File: config.mk
export PLATFORM = asap7
export DESIGN_NAME = fetch_unit
export DESIGN_NICKNAME = d
export VERILOG_FILES = /design/src/rtl/fetch_unit.sv
export SDC_FILE = /design/constraint.sdc
export NUM_CORES = 1
export LEC_CHECK = 0
export ABC_AREA = 1
export ABC_CLOCK_PERIOD_IN_PS = 325
export CAP_MARGIN = 20
export CORE_MARGIN = 1
export CORE_UTILIZATION = 50
export CORNER = BC
export DETAILED_ROUTE_END_ITERATION = 7
export DONT_BUFFER_PORTS = 1
export MAX_ROUTING_LAYER = M5
export PLACE_DENSITY = 0.68
export SYNTH_ARGS = -nofsm -noshare
export SYNTH_HDL_FRONTEND = slang
export SYNTH_SLANG_ARGS = --single-unit
File: constraint.sdc
# times in ps, capacitances in fF
create_clock -name clk -period 325 [get_ports clk]
set_clock_uncertainty 15 [all_clocks]
set_input_delay 48.75 -clock clk [delete_from_list [all_inputs] [get_ports clk]]
set_output_delay 48.75 -clock clk [all_outputs]
set_load 0.5 [all_outputs]
File: src/rtl/fetch_unit.sv
// Instruction fetch: one outstanding imem read feeding a {pc, word} prefetch FIFO; redirect flushes and restarts.
// Ack at edge N shows on inst_* after edge N; imem_req drops while the FIFO is full, core backpressures via inst_ready.

module fifo #(
  parameter int WIDTH = 8,
  parameter int DEPTH = 4
) (
  input  logic                   clk,
  input  logic                   rst_n,
  input  logic                   flush_i,
  input  logic                   push_i,
  input  logic [WIDTH-1:0]       push_dat_i,
  input  logic                   pop_i,
  output logic [WIDTH-1:0]       head_dat_o,
  output logic [$clog2(DEPTH):0] count_o
);
  localparam int PTR_W = $clog2(DEPTH);
  localparam logic [PTR_W-1:0] PTR_ONE = 1;
  localparam logic [PTR_W:0]   CNT_ONE = 1;

  logic [WIDTH-1:0] mem_q [DEPTH];
  logic [PTR_W-1:0] rd_ptr_q;
  logic [PTR_W-1:0] wr_ptr_q;
  logic [PTR_W:0]   count_q;

  // Flush wins over push/pop; storage is reset so the head reads zero out of reset.
  always_ff @(posedge clk or negedge rst_n) begin
    if (!rst_n) begin
      for (int i = 0; i < DEPTH; i++) mem_q[i] <= '0;
      rd_ptr_q <= '0;
      wr_ptr_q <= '0;
      count_q  <= '0;
    end else if (flush_i) begin
      rd_ptr_q <= '0;
      wr_ptr_q <= '0;
      count_q  <= '0;
    end else begin
      if (push_i) begin
        mem_q[wr_ptr_q] <= push_dat_i;
        wr_ptr_q        <= wr_ptr_q + PTR_ONE;
      end
      if (pop_i) rd_ptr_q <= rd_ptr_q + PTR_ONE;
      if (push_i && !pop_i) count_q <= count_q + CNT_ONE;
      else if (pop_i && !push_i) count_q <= count_q - CNT_ONE;
    end
  end

  assign head_dat_o = mem_q[rd_ptr_q];
  assign count_o    = count_q;
endmodule

module fetch_unit #(
  parameter int          DEPTH    = 4,
  parameter logic [31:0] RESET_PC = 32'h0000_0000
) (
  input  logic        clk,
  input  logic        rst_n,
  output logic        imem_req,
  output logic [31:0] imem_addr,
  input  logic        imem_ack,
  input  logic [31:0] imem_rdata,
  input  logic        redirect,
  input  logic [31:0] redirect_pc,
  output logic        inst_valid,
  output logic [31:0] inst,
  output logic [31:0] inst_pc,
  input  logic        inst_ready
);
  localparam int CNT_W = $clog2(DEPTH) + 1;
  localparam logic [CNT_W-1:0] FULL      = CNT_W'(DEPTH);
  localparam logic [CNT_W-1:0] LAST_FREE = CNT_W'(DEPTH - 1);

  typedef enum logic [1:0] {S_IDLE, S_WAIT, S_DISCARD} state_t;

  typedef struct packed {
    logic [31:0] pc;
    logic [31:0] word;
  } fetch_ent_t;

  state_t      state_q, state_d;
  logic [31:0] fetch_pc_q, fetch_pc_d;
  logic [31:0] addr_q, addr_d;
  logic [31:0] tgt_pc;
  logic [31:0] pc_inc;
  logic        push;
  logic        pop;
  fetch_ent_t  push_ent;
  fetch_ent_t  head_ent;
  logic [CNT_W-1:0] count;

  assign tgt_pc     = redirect_pc & 32'hFFFF_FFFC;
  assign pc_inc     = fetch_pc_q + 32'd4;
  assign inst_valid = (count != '0);
  assign pop        = inst_valid && inst_ready && !redirect;
  assign push_ent   = '{pc: addr_q, word: imem_rdata};

  // addr_q is the address on the bus; it only diverges from fetch_pc_q while a dropped request is in flight.
  always_comb begin
    state_d    = state_q;
    fetch_pc_d = fetch_pc_q;
    addr_d     = addr_q;
    push       = 1'b0;
    unique case (state_q)
      S_IDLE: begin
        if (redirect) begin
          fetch_pc_d = tgt_pc;
          addr_d     = tgt_pc;
          state_d    = S_WAIT;
        end else if (count < FULL) begin
          state_d = S_WAIT;
        end
      end
      S_WAIT: begin
        if (redirect) begin
          fetch_pc_d = tgt_pc;
          if (imem_ack) addr_d = tgt_pc;
          else          state_d = S_DISCARD;
        end else if (imem_ack) begin
          push       = 1'b1;
          fetch_pc_d = pc_inc;
          addr_d     = pc_inc;
          if (!pop && count == LAST_FREE) state_d = S_IDLE;
        end
      end
      S_DISCARD: begin
        if (redirect) fetch_pc_d = tgt_pc;
        if (imem_ack) begin
          state_d = S_WAIT;
          addr_d  = fetch_pc_d;
        end
      end
      default: state_d = S_IDLE;
    endcase
  end

  always_ff @(posedge clk or negedge rst_n) begin
    if (!rst_n) begin
      state_q    <= S_IDLE;
      fetch_pc_q <= RESET_PC;
      addr_q     <= RESET_PC;
    end else begin
      state_q    <= state_d;
      fetch_pc_q <= fetch_pc_d;
      addr_q     <= addr_d;
    end
  end

  fifo #(
    .WIDTH ($bits(fetch_ent_t)),
    .DEPTH (DEPTH)
  ) u_pf_fifo (
    .clk        (clk),
    .rst_n      (rst_n),
    .flush_i    (redirect),
    .push_i     (push),
    .push_dat_i (push_ent),
    .pop_i      (pop),
    .head_dat_o (head_ent),
    .count_o    (count)
  );

  assign imem_req  = (state_q != S_IDLE);
  assign imem_addr = addr_q;
  assign inst      = head_ent.word;
  assign inst_pc   = head_ent.pc;
endmodule

==> impl_metrics.env, run 1 <==
export IMPL_hold_ws_ps=2.41
export IMPL_drc=0
export IMPL_start_kind="register"
export IMPL_place_gp_congestion=0.603
export IMPL_grt_pass1_vias=18200
export IMPL_synth_top_area_share_pct=46.3
export IMPL_synth_area_top_cells="DFFASRHQNx1 46%, AO21x1 14%, NAND2x1 8.9%"
export IMPL_wl_um=6160
export IMPL_crit_type="register to output port"
export IMPL_area_delta_synth_final_pct=16.0
export IMPL_crit_family="buffers and inverters"
export IMPL_synth_comb_area_leader="compound AO/OA/AOI/OAI gates"
export IMPL_tns_ps=0
export IMPL_die_y_um=25.2
export IMPL_postSynthCellCount=1911
export IMPL_grt_max_degree=157
export IMPL_period_share_pct=97.5
export IMPL_slew_headroom_pct=32.1
export IMPL_leakage_nw=160
export IMPL_ys_seq_area_share_pct=46.3
export IMPL_clk_pin_slew_worst_paths_ps=16
export IMPL_cts_made_buffers=19
export IMPL_cts_tree="built"
export IMPL_cp_num_buf_inv=2
export IMPL_insertion_delay_ps=69
export IMPL_antenna_left=0
export IMPL_synthArstFlopShare_pct=100
export IMPL_path_cells="INVx3 > BUFx6f > AO21x1 > AO21x1 > NAND2x1"
export IMPL_finalSetupViolCount=0
export IMPL_syn_area_per_cell_sq_um=0.141
export IMPL_die_area_sq_um=635
export IMPL_start_util_pct=50.6
export IMPL_cp_common_cell="AO21x1"
export IMPL_wl_per_cell_um=2.36
export IMPL_power_density_nw_per_um2=25000
export IMPL_row_count=85
export IMPL_final_hold_viol_count=0
export IMPL_worst_path_largest_cell_delay_ps=53
export IMPL_synthAdderAreaFrac_pct=0.0487
export IMPL_root_buffer="BUFx8"
export IMPL_cp_max_fo=44
export IMPL_filler_cell_count=2760
export IMPL_synth_compound_area_share_pct=27.5
export IMPL_final_layout_size_suffix_gt1_share_pct=22.9
export IMPL_ys_ff_latch=329
export IMPL_critPathRequiredTime_ps=261
export IMPL_outcome="completed"
export IMPL_pin_count=167
export IMPL_cp_slowest_cell="DFFASRHQNx1"
export IMPL_drt_pass1_iterations=4
export IMPL_cap_viol_max_count=0
export IMPL_worstMarginPinSlew_ps=217
export IMPL_peakVddDrop_v=0.00633
export IMPL_clk_path_buf_depth=3
export IMPL_end_kind="output port"
export IMPL_synth_flop_cell="DFFASRHQNx1"
export IMPL_ys_types=31
export IMPL_yosys_top_cells_count="429 x AO21x1, 329 x DFFASRHQNx1, 274 x NAND2x1"
export IMPL_cts_hold_buffers=264
export IMPL_grt_usage_pct=15.1
export IMPL_synth_most_common_cell="AO21x1"
export IMPL_total_power_mw=7.81
export IMPL_final_seq_area_sq_um=125
export IMPL_nets=2499
export IMPL_cts_sinks=329
export IMPL_h_tree_depth=1
export IMPL_crit_arrival_ps=253
export IMPL_yosysWarnings=1
export IMPL_post_cts_resized=0
export IMPL_grt_pass1_wl_um=9690
export IMPL_rsz0062_at_grt="false"
export IMPL_coreArea_sq_um=532
export IMPL_period_minus_slack_ps=317
export IMPL_vias=19300
export IMPL_io_buffer_count=0
export IMPL_yosys_area_share_simple_pct=20.3
export IMPL_multi_input_area_sq_um=130
export IMPL_synthXorXnorAreaFrac_pct=0.298
export IMPL_holdCritPathClass="input pin to register"
export IMPL_vias_per_cell=7.39
export IMPL_yosysTopAreaCell="DFFASRHQNx1"
export IMPL_max_freq_mhz=3160
export IMPL_dp_hpwl_um=3750
export IMPL_drtIter0Drc=334
export IMPL_drv_slew=0
export IMPL_grt_ovfl_total=0
export IMPL_die_w_um=25.2
export IMPL_diodes=0
export IMPL_cts_setup_buffers=0
export IMPL_netlist_area_sq_um=269
==> power breakdown <==
| group | switching, mW | internal, mW | total [mW] |
|---|---|---|---|
| registers | 0.528 | 2.44 | 2.97 |
| clock network | 0.550 | 0.642 | 1.19 |
| logic | 1.88 | 1.77 | 3.65 |
==> worst paths after layout <==
kind	start	end	slack, ps	depth (start not counted)
min reg2reg	imem_addr[3]	imem_addr[3]	28	1
min in group asynchronous	rst_n	u_pf_fifo.mem_q[246]	19	5
max reg2reg	state_q[1]	imem_addr[29]	16	9
max in group asynchronous	rst_n	u_pf_fifo.mem_q[224]	156	6
max	u_pf_fifo.rd_ptr_q[0]	inst[27]	8	5
min	imem_rdata[29]	u_pf_fifo.mem_q[157]	2	4
==> stage by stage <==
step | cells | util, % | setup WS (ps) | instance area, sq um
6_report | 2611 | 58.7 | 8.25 | 312
5_1_grt | 2611 | 58.7 | 0.0194 | 312
4_1_cts | 2610 | 58.6 | 11.8 | 312
3_5_place_dp | 2314 | 53.5 | 50.9 | 285
3_3_place_gp | 2314 | 53.5 | 48.3 | 285
2_1_floorplan | 2239 | - | 81.9 | 284
==> state kept, by name, indices dropped and copies added (netlist names) <==
name / cells
state_q: 2
u_pf_fifo.wr_ptr_q: 2
u_pf_fifo.mem_q: 256
fetch_pc_q: 32
imem_addr: 32
u_pf_fifo.count_o: 3
u_pf_fifo.rd_ptr_q: 2
==> layout by cell type, fill, tap and decap left out, drive strengths merged, types with 2 or more instances in the layout <==
| cell type | synthesis | final |
|---|---|---|
| AOI21 | 87 | 87 |
| AO21 | 429 | 429 |
| AOI221 | 29 | 29 |
| BUF | 135 | 333 |
| NAND3 | 2 | 2 |
| NAND2 | 276 | 276 |
| XOR2 | 5 | 5 |
| AND3 | 9 | 9 |
| DFFASRHQN | 329 | 329 |
| OR3 | 2 | 2 |
| INV | 103 | 106 |
| OA21 | 133 | 133 |
| NOR3 | 15 | 15 |
| OR2 | 4 | 4 |
| AOI211 | 4 | 4 |
| OAI21 | 27 | 27 |
| AOI22 | 18 | 18 |
| AND2 | 68 | 68 |
| TIEHI | 1 | 329 |
| OR4 | 2 | 2 |
| NOR2 | 229 | 229 |
==> tightest hold or removal path, delay by kind of cell <==
family	cells	cell delay, ps
buf+inv	3	36
compound gates	1	14
==> per-layer routing <==
| layer | track usage, % | vias to the layer above | routed length, um |
|---|---|---|---|
| M7 | - | - | 0 |
| M6 | - | 0 | 0 |
| M2 | 27.2 | 10900 | 2250 |
| M4 | 2.26 | 143 | 631 |
| M5 | 1.70 | 0 | 137 |
| M1 | - | 7058 | - |
| M3 | 25.1 | 1204 | 3140 |
==> area by class of cell <==
type | instances | share of cell area, %
multi-input combinational | 1343 | 41.6
clock buffer | 28 | 2.36
tie | 329 | 4.61
tap | 170 | 1.59
sequential | 329 | 40.0
clock inverter | 4 | 0.182
timing repair buffer | 305 | 8.23
inverter | 103 | 1.47
==> logic make-up (layout without fill, tap and decap cells) <==
group / Yosys count / count (layout)
AO/OA/AOI/OAI: 729 / 729
AND/OR/NAND/NOR: 608 / 608
XOR/XNOR: 5 / 5
buffers and inverters: 238 / 440
flip-flops: 329 / 329
other: 1 / 329
adder cells (fa/ha/maj): 1 / 1
Note: power is estimated with default switching activity, not from simulation.
==> inputs of run 2 (changes only) <==
--- a/config.mk
+++ b/config.mk
@@ -6,15 +6,16 @@
 export NUM_CORES = 1
 export LEC_CHECK = 0
 export ABC_AREA = 1
-export ABC_CLOCK_PERIOD_IN_PS = 325
+export ABC_CLOCK_PERIOD_IN_PS = 335
 export CAP_MARGIN = 20
-export CORE_MARGIN = 1
+export CORE_MARGIN = 2.5
 export CORE_UTILIZATION = 50
 export CORNER = BC
 export DETAILED_ROUTE_END_ITERATION = 7
 export DONT_BUFFER_PORTS = 1
 export MAX_ROUTING_LAYER = M5
 export PLACE_DENSITY = 0.68
+export SETUP_SLACK_MARGIN = 50.0
 export SYNTH_ARGS = -nofsm -noshare
 export SYNTH_HDL_FRONTEND = slang
 export SYNTH_SLANG_ARGS = --single-unit
==> constraint.sdc (replaced) <==
# times in ps, capacitances in fF
create_clock -name clk -period 335 [get_ports clk]
set_clock_uncertainty 15 [all_clocks]
set_input_delay 50.25 -clock clk [delete_from_list [all_inputs] [get_ports clk]]
set_output_delay 50.25 -clock clk [all_outputs]
set_load 0.5 [all_outputs]
==> run 2 against run 1 <==
Net effect:
- the run now ends with max-slew violations, negative setup slack unresolved
- critical path depth rose by 2
- sequential power down 3%
- combinational power grew 1%
- count of clock-buffer cells in the layout is 4 lower
- worst setup slack got worse by 30 ps
- largest cell class unchanged
- highest routed layer unchanged
==> impl_metrics.env, run 2 (synthesis gave the netlist of run 1 again) <==
export IMPL_outcome="finished with violations"
export IMPL_violations="max-slew violations, negative setup slack"
export IMPL_io_buffer_count=0
export IMPL_setup_ws_ps=-22.1
export IMPL_place_gp_congestion=0.596
export IMPL_wl_um=6730
export IMPL_peakVddDrop_v=0.00686
export IMPL_fin_cells=2625
export IMPL_h_tree_depth=1
export IMPL_max_freq_mhz=2800
export IMPL_grt_pass1_wl_um=9970
export IMPL_critPathRequiredTime_ps=404
export IMPL_period_share_pct=107
export IMPL_drv_slew=106
export IMPL_start_util_pct=50.8
export IMPL_root_buffer="BUFx8"
export IMPL_nets=2514
export IMPL_crit_type="input pin to asynchronous set/reset pin"
export IMPL_slew_headroom_pct=-51.4
export IMPL_dp_cells=2316
export IMPL_grt_usage_pct=12.5
export IMPL_swShare_pct=38.5
export IMPL_cts_made_buffers=19
export IMPL_p_comb_share_pct=48.2
export IMPL_cts_sinks=329
export IMPL_worstMarginPinSlew_ps=485
export IMPL_hold_ws_ps=2.73
export IMPL_end_kind="asynchronous set/reset pin"
export IMPL_layout_commonest_cell="AO21x1"
export IMPL_finalSetupViolCount=84
export IMPL_largest_register_ffs=256
export IMPL_grt_ovfl_total=0
export IMPL_insertion_delay_ps=69
export IMPL_pin_count=167
export IMPL_crit_arrival_ps=426
export IMPL_top_register="u_pf_fifo.mem_q"
export IMPL_vias_per_cell=7.48
export IMPL_drtIter0Drc=576
export IMPL_filler_cell_count=2729
export IMPL_antenna_left=0
export IMPL_holdCritPathClass="input pin to register"
export IMPL_clk_path_buf_depth=3
export IMPL_dp_hpwl_um=4000
export IMPL_r2r_cells=8
export IMPL_start_kind="input pin"
export IMPL_cp_max_fo=154
export IMPL_area_delta_synth_final_pct=17.6
export IMPL_grt_pass1_vias=17800
export IMPL_pwr_share_clk_pct=14.1
export IMPL_drc=0
export IMPL_wl_per_cell_um=2.56
export IMPL_power_density_nw_per_um2=24200
export IMPL_drt_pass1_iterations=3
export IMPL_period_minus_slack_ps=357
export IMPL_final_layout_size_suffix_gt1_share_pct=23.5
export IMPL_tns_ps=-1276
export IMPL_final_hold_viol_count=0
export IMPL_die_w_um=28.2
export IMPL_min_delay_path_depth=4
export IMPL_cap_viol_max_count=0
export IMPL_leakage_nw=167
export IMPL_cts_tree="built"
export IMPL_die_area_sq_um=795
export IMPL_grt_max_degree=170
export IMPL_p_switching_mw=2.95
export IMPL_row_count=85
export IMPL_final_cell_mix="429 x AO21x1, 329 x DFFASRHQNx1, 329 x TIEHIx1"
export IMPL_coreArea_sq_um=530
export IMPL_vias=19600
export IMPL_rsz0062_at_grt="true"
export IMPL_clk_pin_slew_worst_paths_ps=17
export IMPL_p_seq_share_pct=37.7
export IMPL_die_y_um=28.2
export IMPL_diodes=0
export IMPL_p_int_mw=4.71
## run 2: cell types whose count changed in the layout (fill, tap and decap cells not counted), sizes merged
cell	delta
AND3	+1
INV	+7
CKINVDC	+1
BUF	+5
## run 2: what timing repair did
action,4_1_cts,5_1_grt
hold buffers,245,1
endpoints found under the hold margin,359,1
setup endpoints to repair,64,149
cloned,3,13
pin swaps,0,46
setup buffers,5,10
gates resized for setup,33,27
## run 2: path summary, 6_finish.rpt
| kind | start | end | slack [ps] |
|---|---|---|---|
| setup reg to reg | state_q[0] | u_pf_fifo.mem_q[131] | 57 |
| setup / recovery | rst_n | u_pf_fifo.mem_q[143] | -22 |
| hold reg to reg | imem_addr[7] | imem_addr[7] | 26 |
| min in group asynchronous | rst_n | u_pf_fifo.mem_q[93] | 14 |
| hold / removal | imem_rdata[13] | u_pf_fifo.mem_q[77] | 3 |
| max in group clk | u_pf_fifo.rd_ptr_q[1] | inst[30] | 38 |
## run 2: per-stage QoR
stage	setup WS (ps)	cell area [sq um]	power (mW)	util (%)
2_1_floorplan	91.9	284	5.67	-
3_3_place_gp	61.2	284	6.08	53.6
3_5_place_dp	60.6	284	6.12	53.6
4_1_cts	48.3	312	7.53	58.8
5_1_grt	23.6	317	7.92	59.7
6_report	-22.1	317	7.65	59.7
## run 2: power groups by stage
stage | combinational, mW | sequential, mW | clock (mW)
5_1_grt | 3.88 | 2.92 | 1.13
3_5_place_dp | 3.21 | 2.91 | 0
2_1_floorplan | 2.83 | 2.84 | 0
4_1_cts | 3.56 | 2.88 | 1.09
6_report | 3.69 | 2.88 | 1.08
3_3_place_gp | 3.17 | 2.90 | 0
## run 2: cell type report
type,instances,area [sq um],area share (%)
Clock buffer,24,6.28,1.98
Clock inverter,7,1.12,0.355
Inverter,103,4.72,1.49
Multi-Input combinational cell,1344,130,41.1
Sequential cell,329,125,39.4
Tap cell,170,4.96,1.57
Tie cell,329,14.4,4.54
Timing Repair Buffer,314,29.9,9.45
Timing Repair inverter,5,0.437,0.138
## run 2: metal layers
metal | wire [um] | global-route usage [%] | vias up
M5 | 166 | 1.55 | 0
M1 | - | - | 7089
M4 | 755 | 2.35 | 137
M6 | 0 | - | 0
M3 | 3410 | 20.4 | 1258
M7 | 0 | - | -
M2 | 2400 | 22.1 | 11100
## run 2: critical path: stages
cell and delay (ps):
BUFx2 10, BUFx2 12, BUFx2 12, BUFx2 16, BUFx24 24, BUFx24 68, BUFx24 33
==> inputs of run 3 (changes only) <==
--- a/config.mk
+++ b/config.mk
@@ -6,7 +6,6 @@
 export NUM_CORES = 1
 export LEC_CHECK = 0
 export ABC_AREA = 1
-export ABC_CLOCK_PERIOD_IN_PS = 335
 export CAP_MARGIN = 20
 export CORE_MARGIN = 2.5
 export CORE_UTILIZATION = 50
==> constraint.sdc (replaced) <==
# times in ps, capacitances in fF
create_clock -name clk -period 335 [get_ports clk]
set_clock_uncertainty 15 [all_clocks]
set_input_delay 67 -clock clk [delete_from_list [all_inputs] [get_ports clk]]
set_output_delay 67 -clock clk [all_outputs]
set_load 0.5 [all_outputs]
==> run 3 against run 2 <==
Net effect:
- the run ends with max-slew violations unresolved
- worst hold slack improved by 0.42 ps
- first-iteration DRC count increased by 1.6%
- combinational power decreased by 4%
- utilization decreased by 1.1 points
- sequential share of layout area increased by 0.75 points
- critical path type unchanged
- critical endpoint is now u_pf_fifo.mem_q[13]
==> impl_metrics.env, run 3 (synthesis gave the netlist of run 1 again) <==
export IMPL_outcome="finished with violations"
export IMPL_violations="max-slew violations"
export IMPL_cp_max_fo=169
export IMPL_wl_per_cell_um=2.67
export IMPL_grt_ovfl_total=0
export IMPL_period_share_pct=95.5
export IMPL_start_util_pct=50.8
export IMPL_grt_usage_pct=12.6
export IMPL_p_seq_share_pct=38.1
export IMPL_die_y_um=28.2
export IMPL_drtIter0Drc=585
export IMPL_vias_per_cell=7.60
export IMPL_coreArea_sq_um=530
export IMPL_cts_tree="built"
export IMPL_row_count=85
export IMPL_total_power_mw=7.58
export IMPL_finalSetupViolCount=0
export IMPL_regToRegEndpoint="fetch_pc_q[11]"
export IMPL_cts_sinks=329
export IMPL_tns_ps=0
export IMPL_final_layout_size_suffix_gt1_share_pct=20.6
export IMPL_place_gp_congestion=0.589
export IMPL_crit_end="u_pf_fifo.mem_q[13]"
export IMPL_end_kind="asynchronous set/reset pin"
export IMPL_io_buffer_count=0
export IMPL_start_kind="input pin"
export IMPL_antenna_left=0
export IMPL_crit_type="input pin to asynchronous set/reset pin"
export IMPL_max_freq_mhz=3130
export IMPL_crit_arrival_ps=396
export IMPL_drc=0
export IMPL_h_tree_depth=1
export IMPL_r2r_cells=8
export IMPL_r2r_setup_slack_ps=43
export IMPL_p_comb_share_pct=46.7
export IMPL_dp_hpwl_um=4020
export IMPL_grt_max_degree=170
export IMPL_critPathRequiredTime_ps=412
export IMPL_pwr_share_clk_pct=15.3
export IMPL_cp_common_cell="BUFx24"
export IMPL_top_register="u_pf_fifo.mem_q"
export IMPL_grt_pass1_vias=17300
export IMPL_nets=2422
export IMPL_p_switching_mw=2.94
export IMPL_power_density_nw_per_um2=24400
export IMPL_crit_start="rst_n"
export IMPL_drv_slew=58
export IMPL_final_hold_viol_count=0
export IMPL_pin_count=167
export IMPL_worstMarginPinSlew_ps=357
export IMPL_grt_pass1_wl_um=9990
export IMPL_clk_path_buf_depth=3
export IMPL_hold_ws_ps=3.15
export IMPL_drt_pass1_iterations=5
export IMPL_worstReg2RegStart="state_q[0]"
export IMPL_insertion_delay_ps=72
export IMPL_holdCritPathClass="input pin to register"
export IMPL_diodes=0
export IMPL_cts_made_buffers=19
export IMPL_worst_path_largest_cell_delay_ps=56
export IMPL_leakage_nw=164
export IMPL_worstHoldStart="redirect_pc[14]"
export IMPL_die_area_sq_um=795
export IMPL_die_w_um=28.2
export IMPL_vias=19300
export IMPL_cp_slowest_cell="BUFx24"
export IMPL_largest_register_ffs=256
export IMPL_rsz0062_at_grt="true"
export IMPL_root_buffer="BUFx8"
export IMPL_path_cells="BUFx2 > BUFx2 > BUFx24 > BUFx24 > BUFx24"
export IMPL_peakVddDrop_v=0.00637
export IMPL_period_minus_slack_ps=320
export IMPL_p_int_mw=4.64
export IMPL_swShare_pct=38.8
export IMPL_clk_pin_slew_worst_paths_ps=15
export IMPL_cap_viol_max_count=0
export IMPL_final_cell_mix="429 x AO21x1, 329 x DFFASRHQNx1, 329 x TIEHIx1"
export IMPL_wl_um=6770
export IMPL_slew_headroom_pct=-11.5
export IMPL_layout_commonest_cell="AO21x1"
export IMPL_area_delta_synth_final_pct=15.4
## run 3: how the worst min path moves through the flow
stage | endpoint | slack [ps] | cells after the start
2_1_floorplan | imem_addr[0] | 22 | 1
3_3_place_gp | imem_addr[6] | 25 | 1
3_5_place_dp | imem_addr[6] | 25 | 1
4_1_cts | imem_addr[31] | 0.2 | 3
5_1_grt | u_pf_fifo.mem_q[28] | 0.2 | 3
6_report | fetch_pc_q[14] | 3 | 3
## run 3: final cells by class
class	instances	area (sq um)
Fill cell	2787	220
Multi-Input combinational cell	1347	131
Sequential cell	329	125
Timing Repair Buffer	220	22.9
Tie cell	329	14.4
Clock buffer	24	6.71
Tap cell	170	4.96
Inverter	103	4.72
Clock inverter	9	1.41
Timing Repair inverter	4	0.379
## run 3: repair_timing
item | 4_1_cts | 5_1_grt
resized for setup | 58 | 16
setup endpoints to repair | 64 | 180
pin swaps | 42 | 8
setup buffers | 10 | 7
hold buffers | 141 | 4
gates cloned | 14 | 7
hold endpoints to repair | 235 | 6
## run 3: power by group through the flow
stage	logic (mW)	clock network [mW]	registers, mW
2_1_floorplan	2.83	0	2.84
3_3_place_gp	3.16	0	2.90
3_5_place_dp	3.20	0	2.91
4_1_cts	3.49	1.17	2.88
5_1_grt	3.72	1.21	2.91
6_report	3.54	1.16	2.89
## run 3: metal layers
metal / global-route usage [%] / up-vias / routed length (um)
M1: - / 6914 / -
M2: 22.7 / 11000 / 2420
M3: 20.4 / 1216 / 3410
M4: 2.30 / 131 / 765
M5: 1.52 / 0 / 177
M6: - / 0 / 0
M7: - / - / 0
## run 3: critical path, delay by kind of cell
kind | cells | cell delay (ps)
buf+inv | 5 | 130
## run 3: through the flow
step	instance area (sq um)	instances	setup slack [ps]	utilization, %
final	311	2535	15.1	58.6
after global routing	311	2535	21.6	58.6
after CTS	307	2516	33.7	58.0
after detailed placement	284	2318	57.2	53.6
after global placement	284	2318	58.6	53.6
after floorplan	284	2239	88.0	-
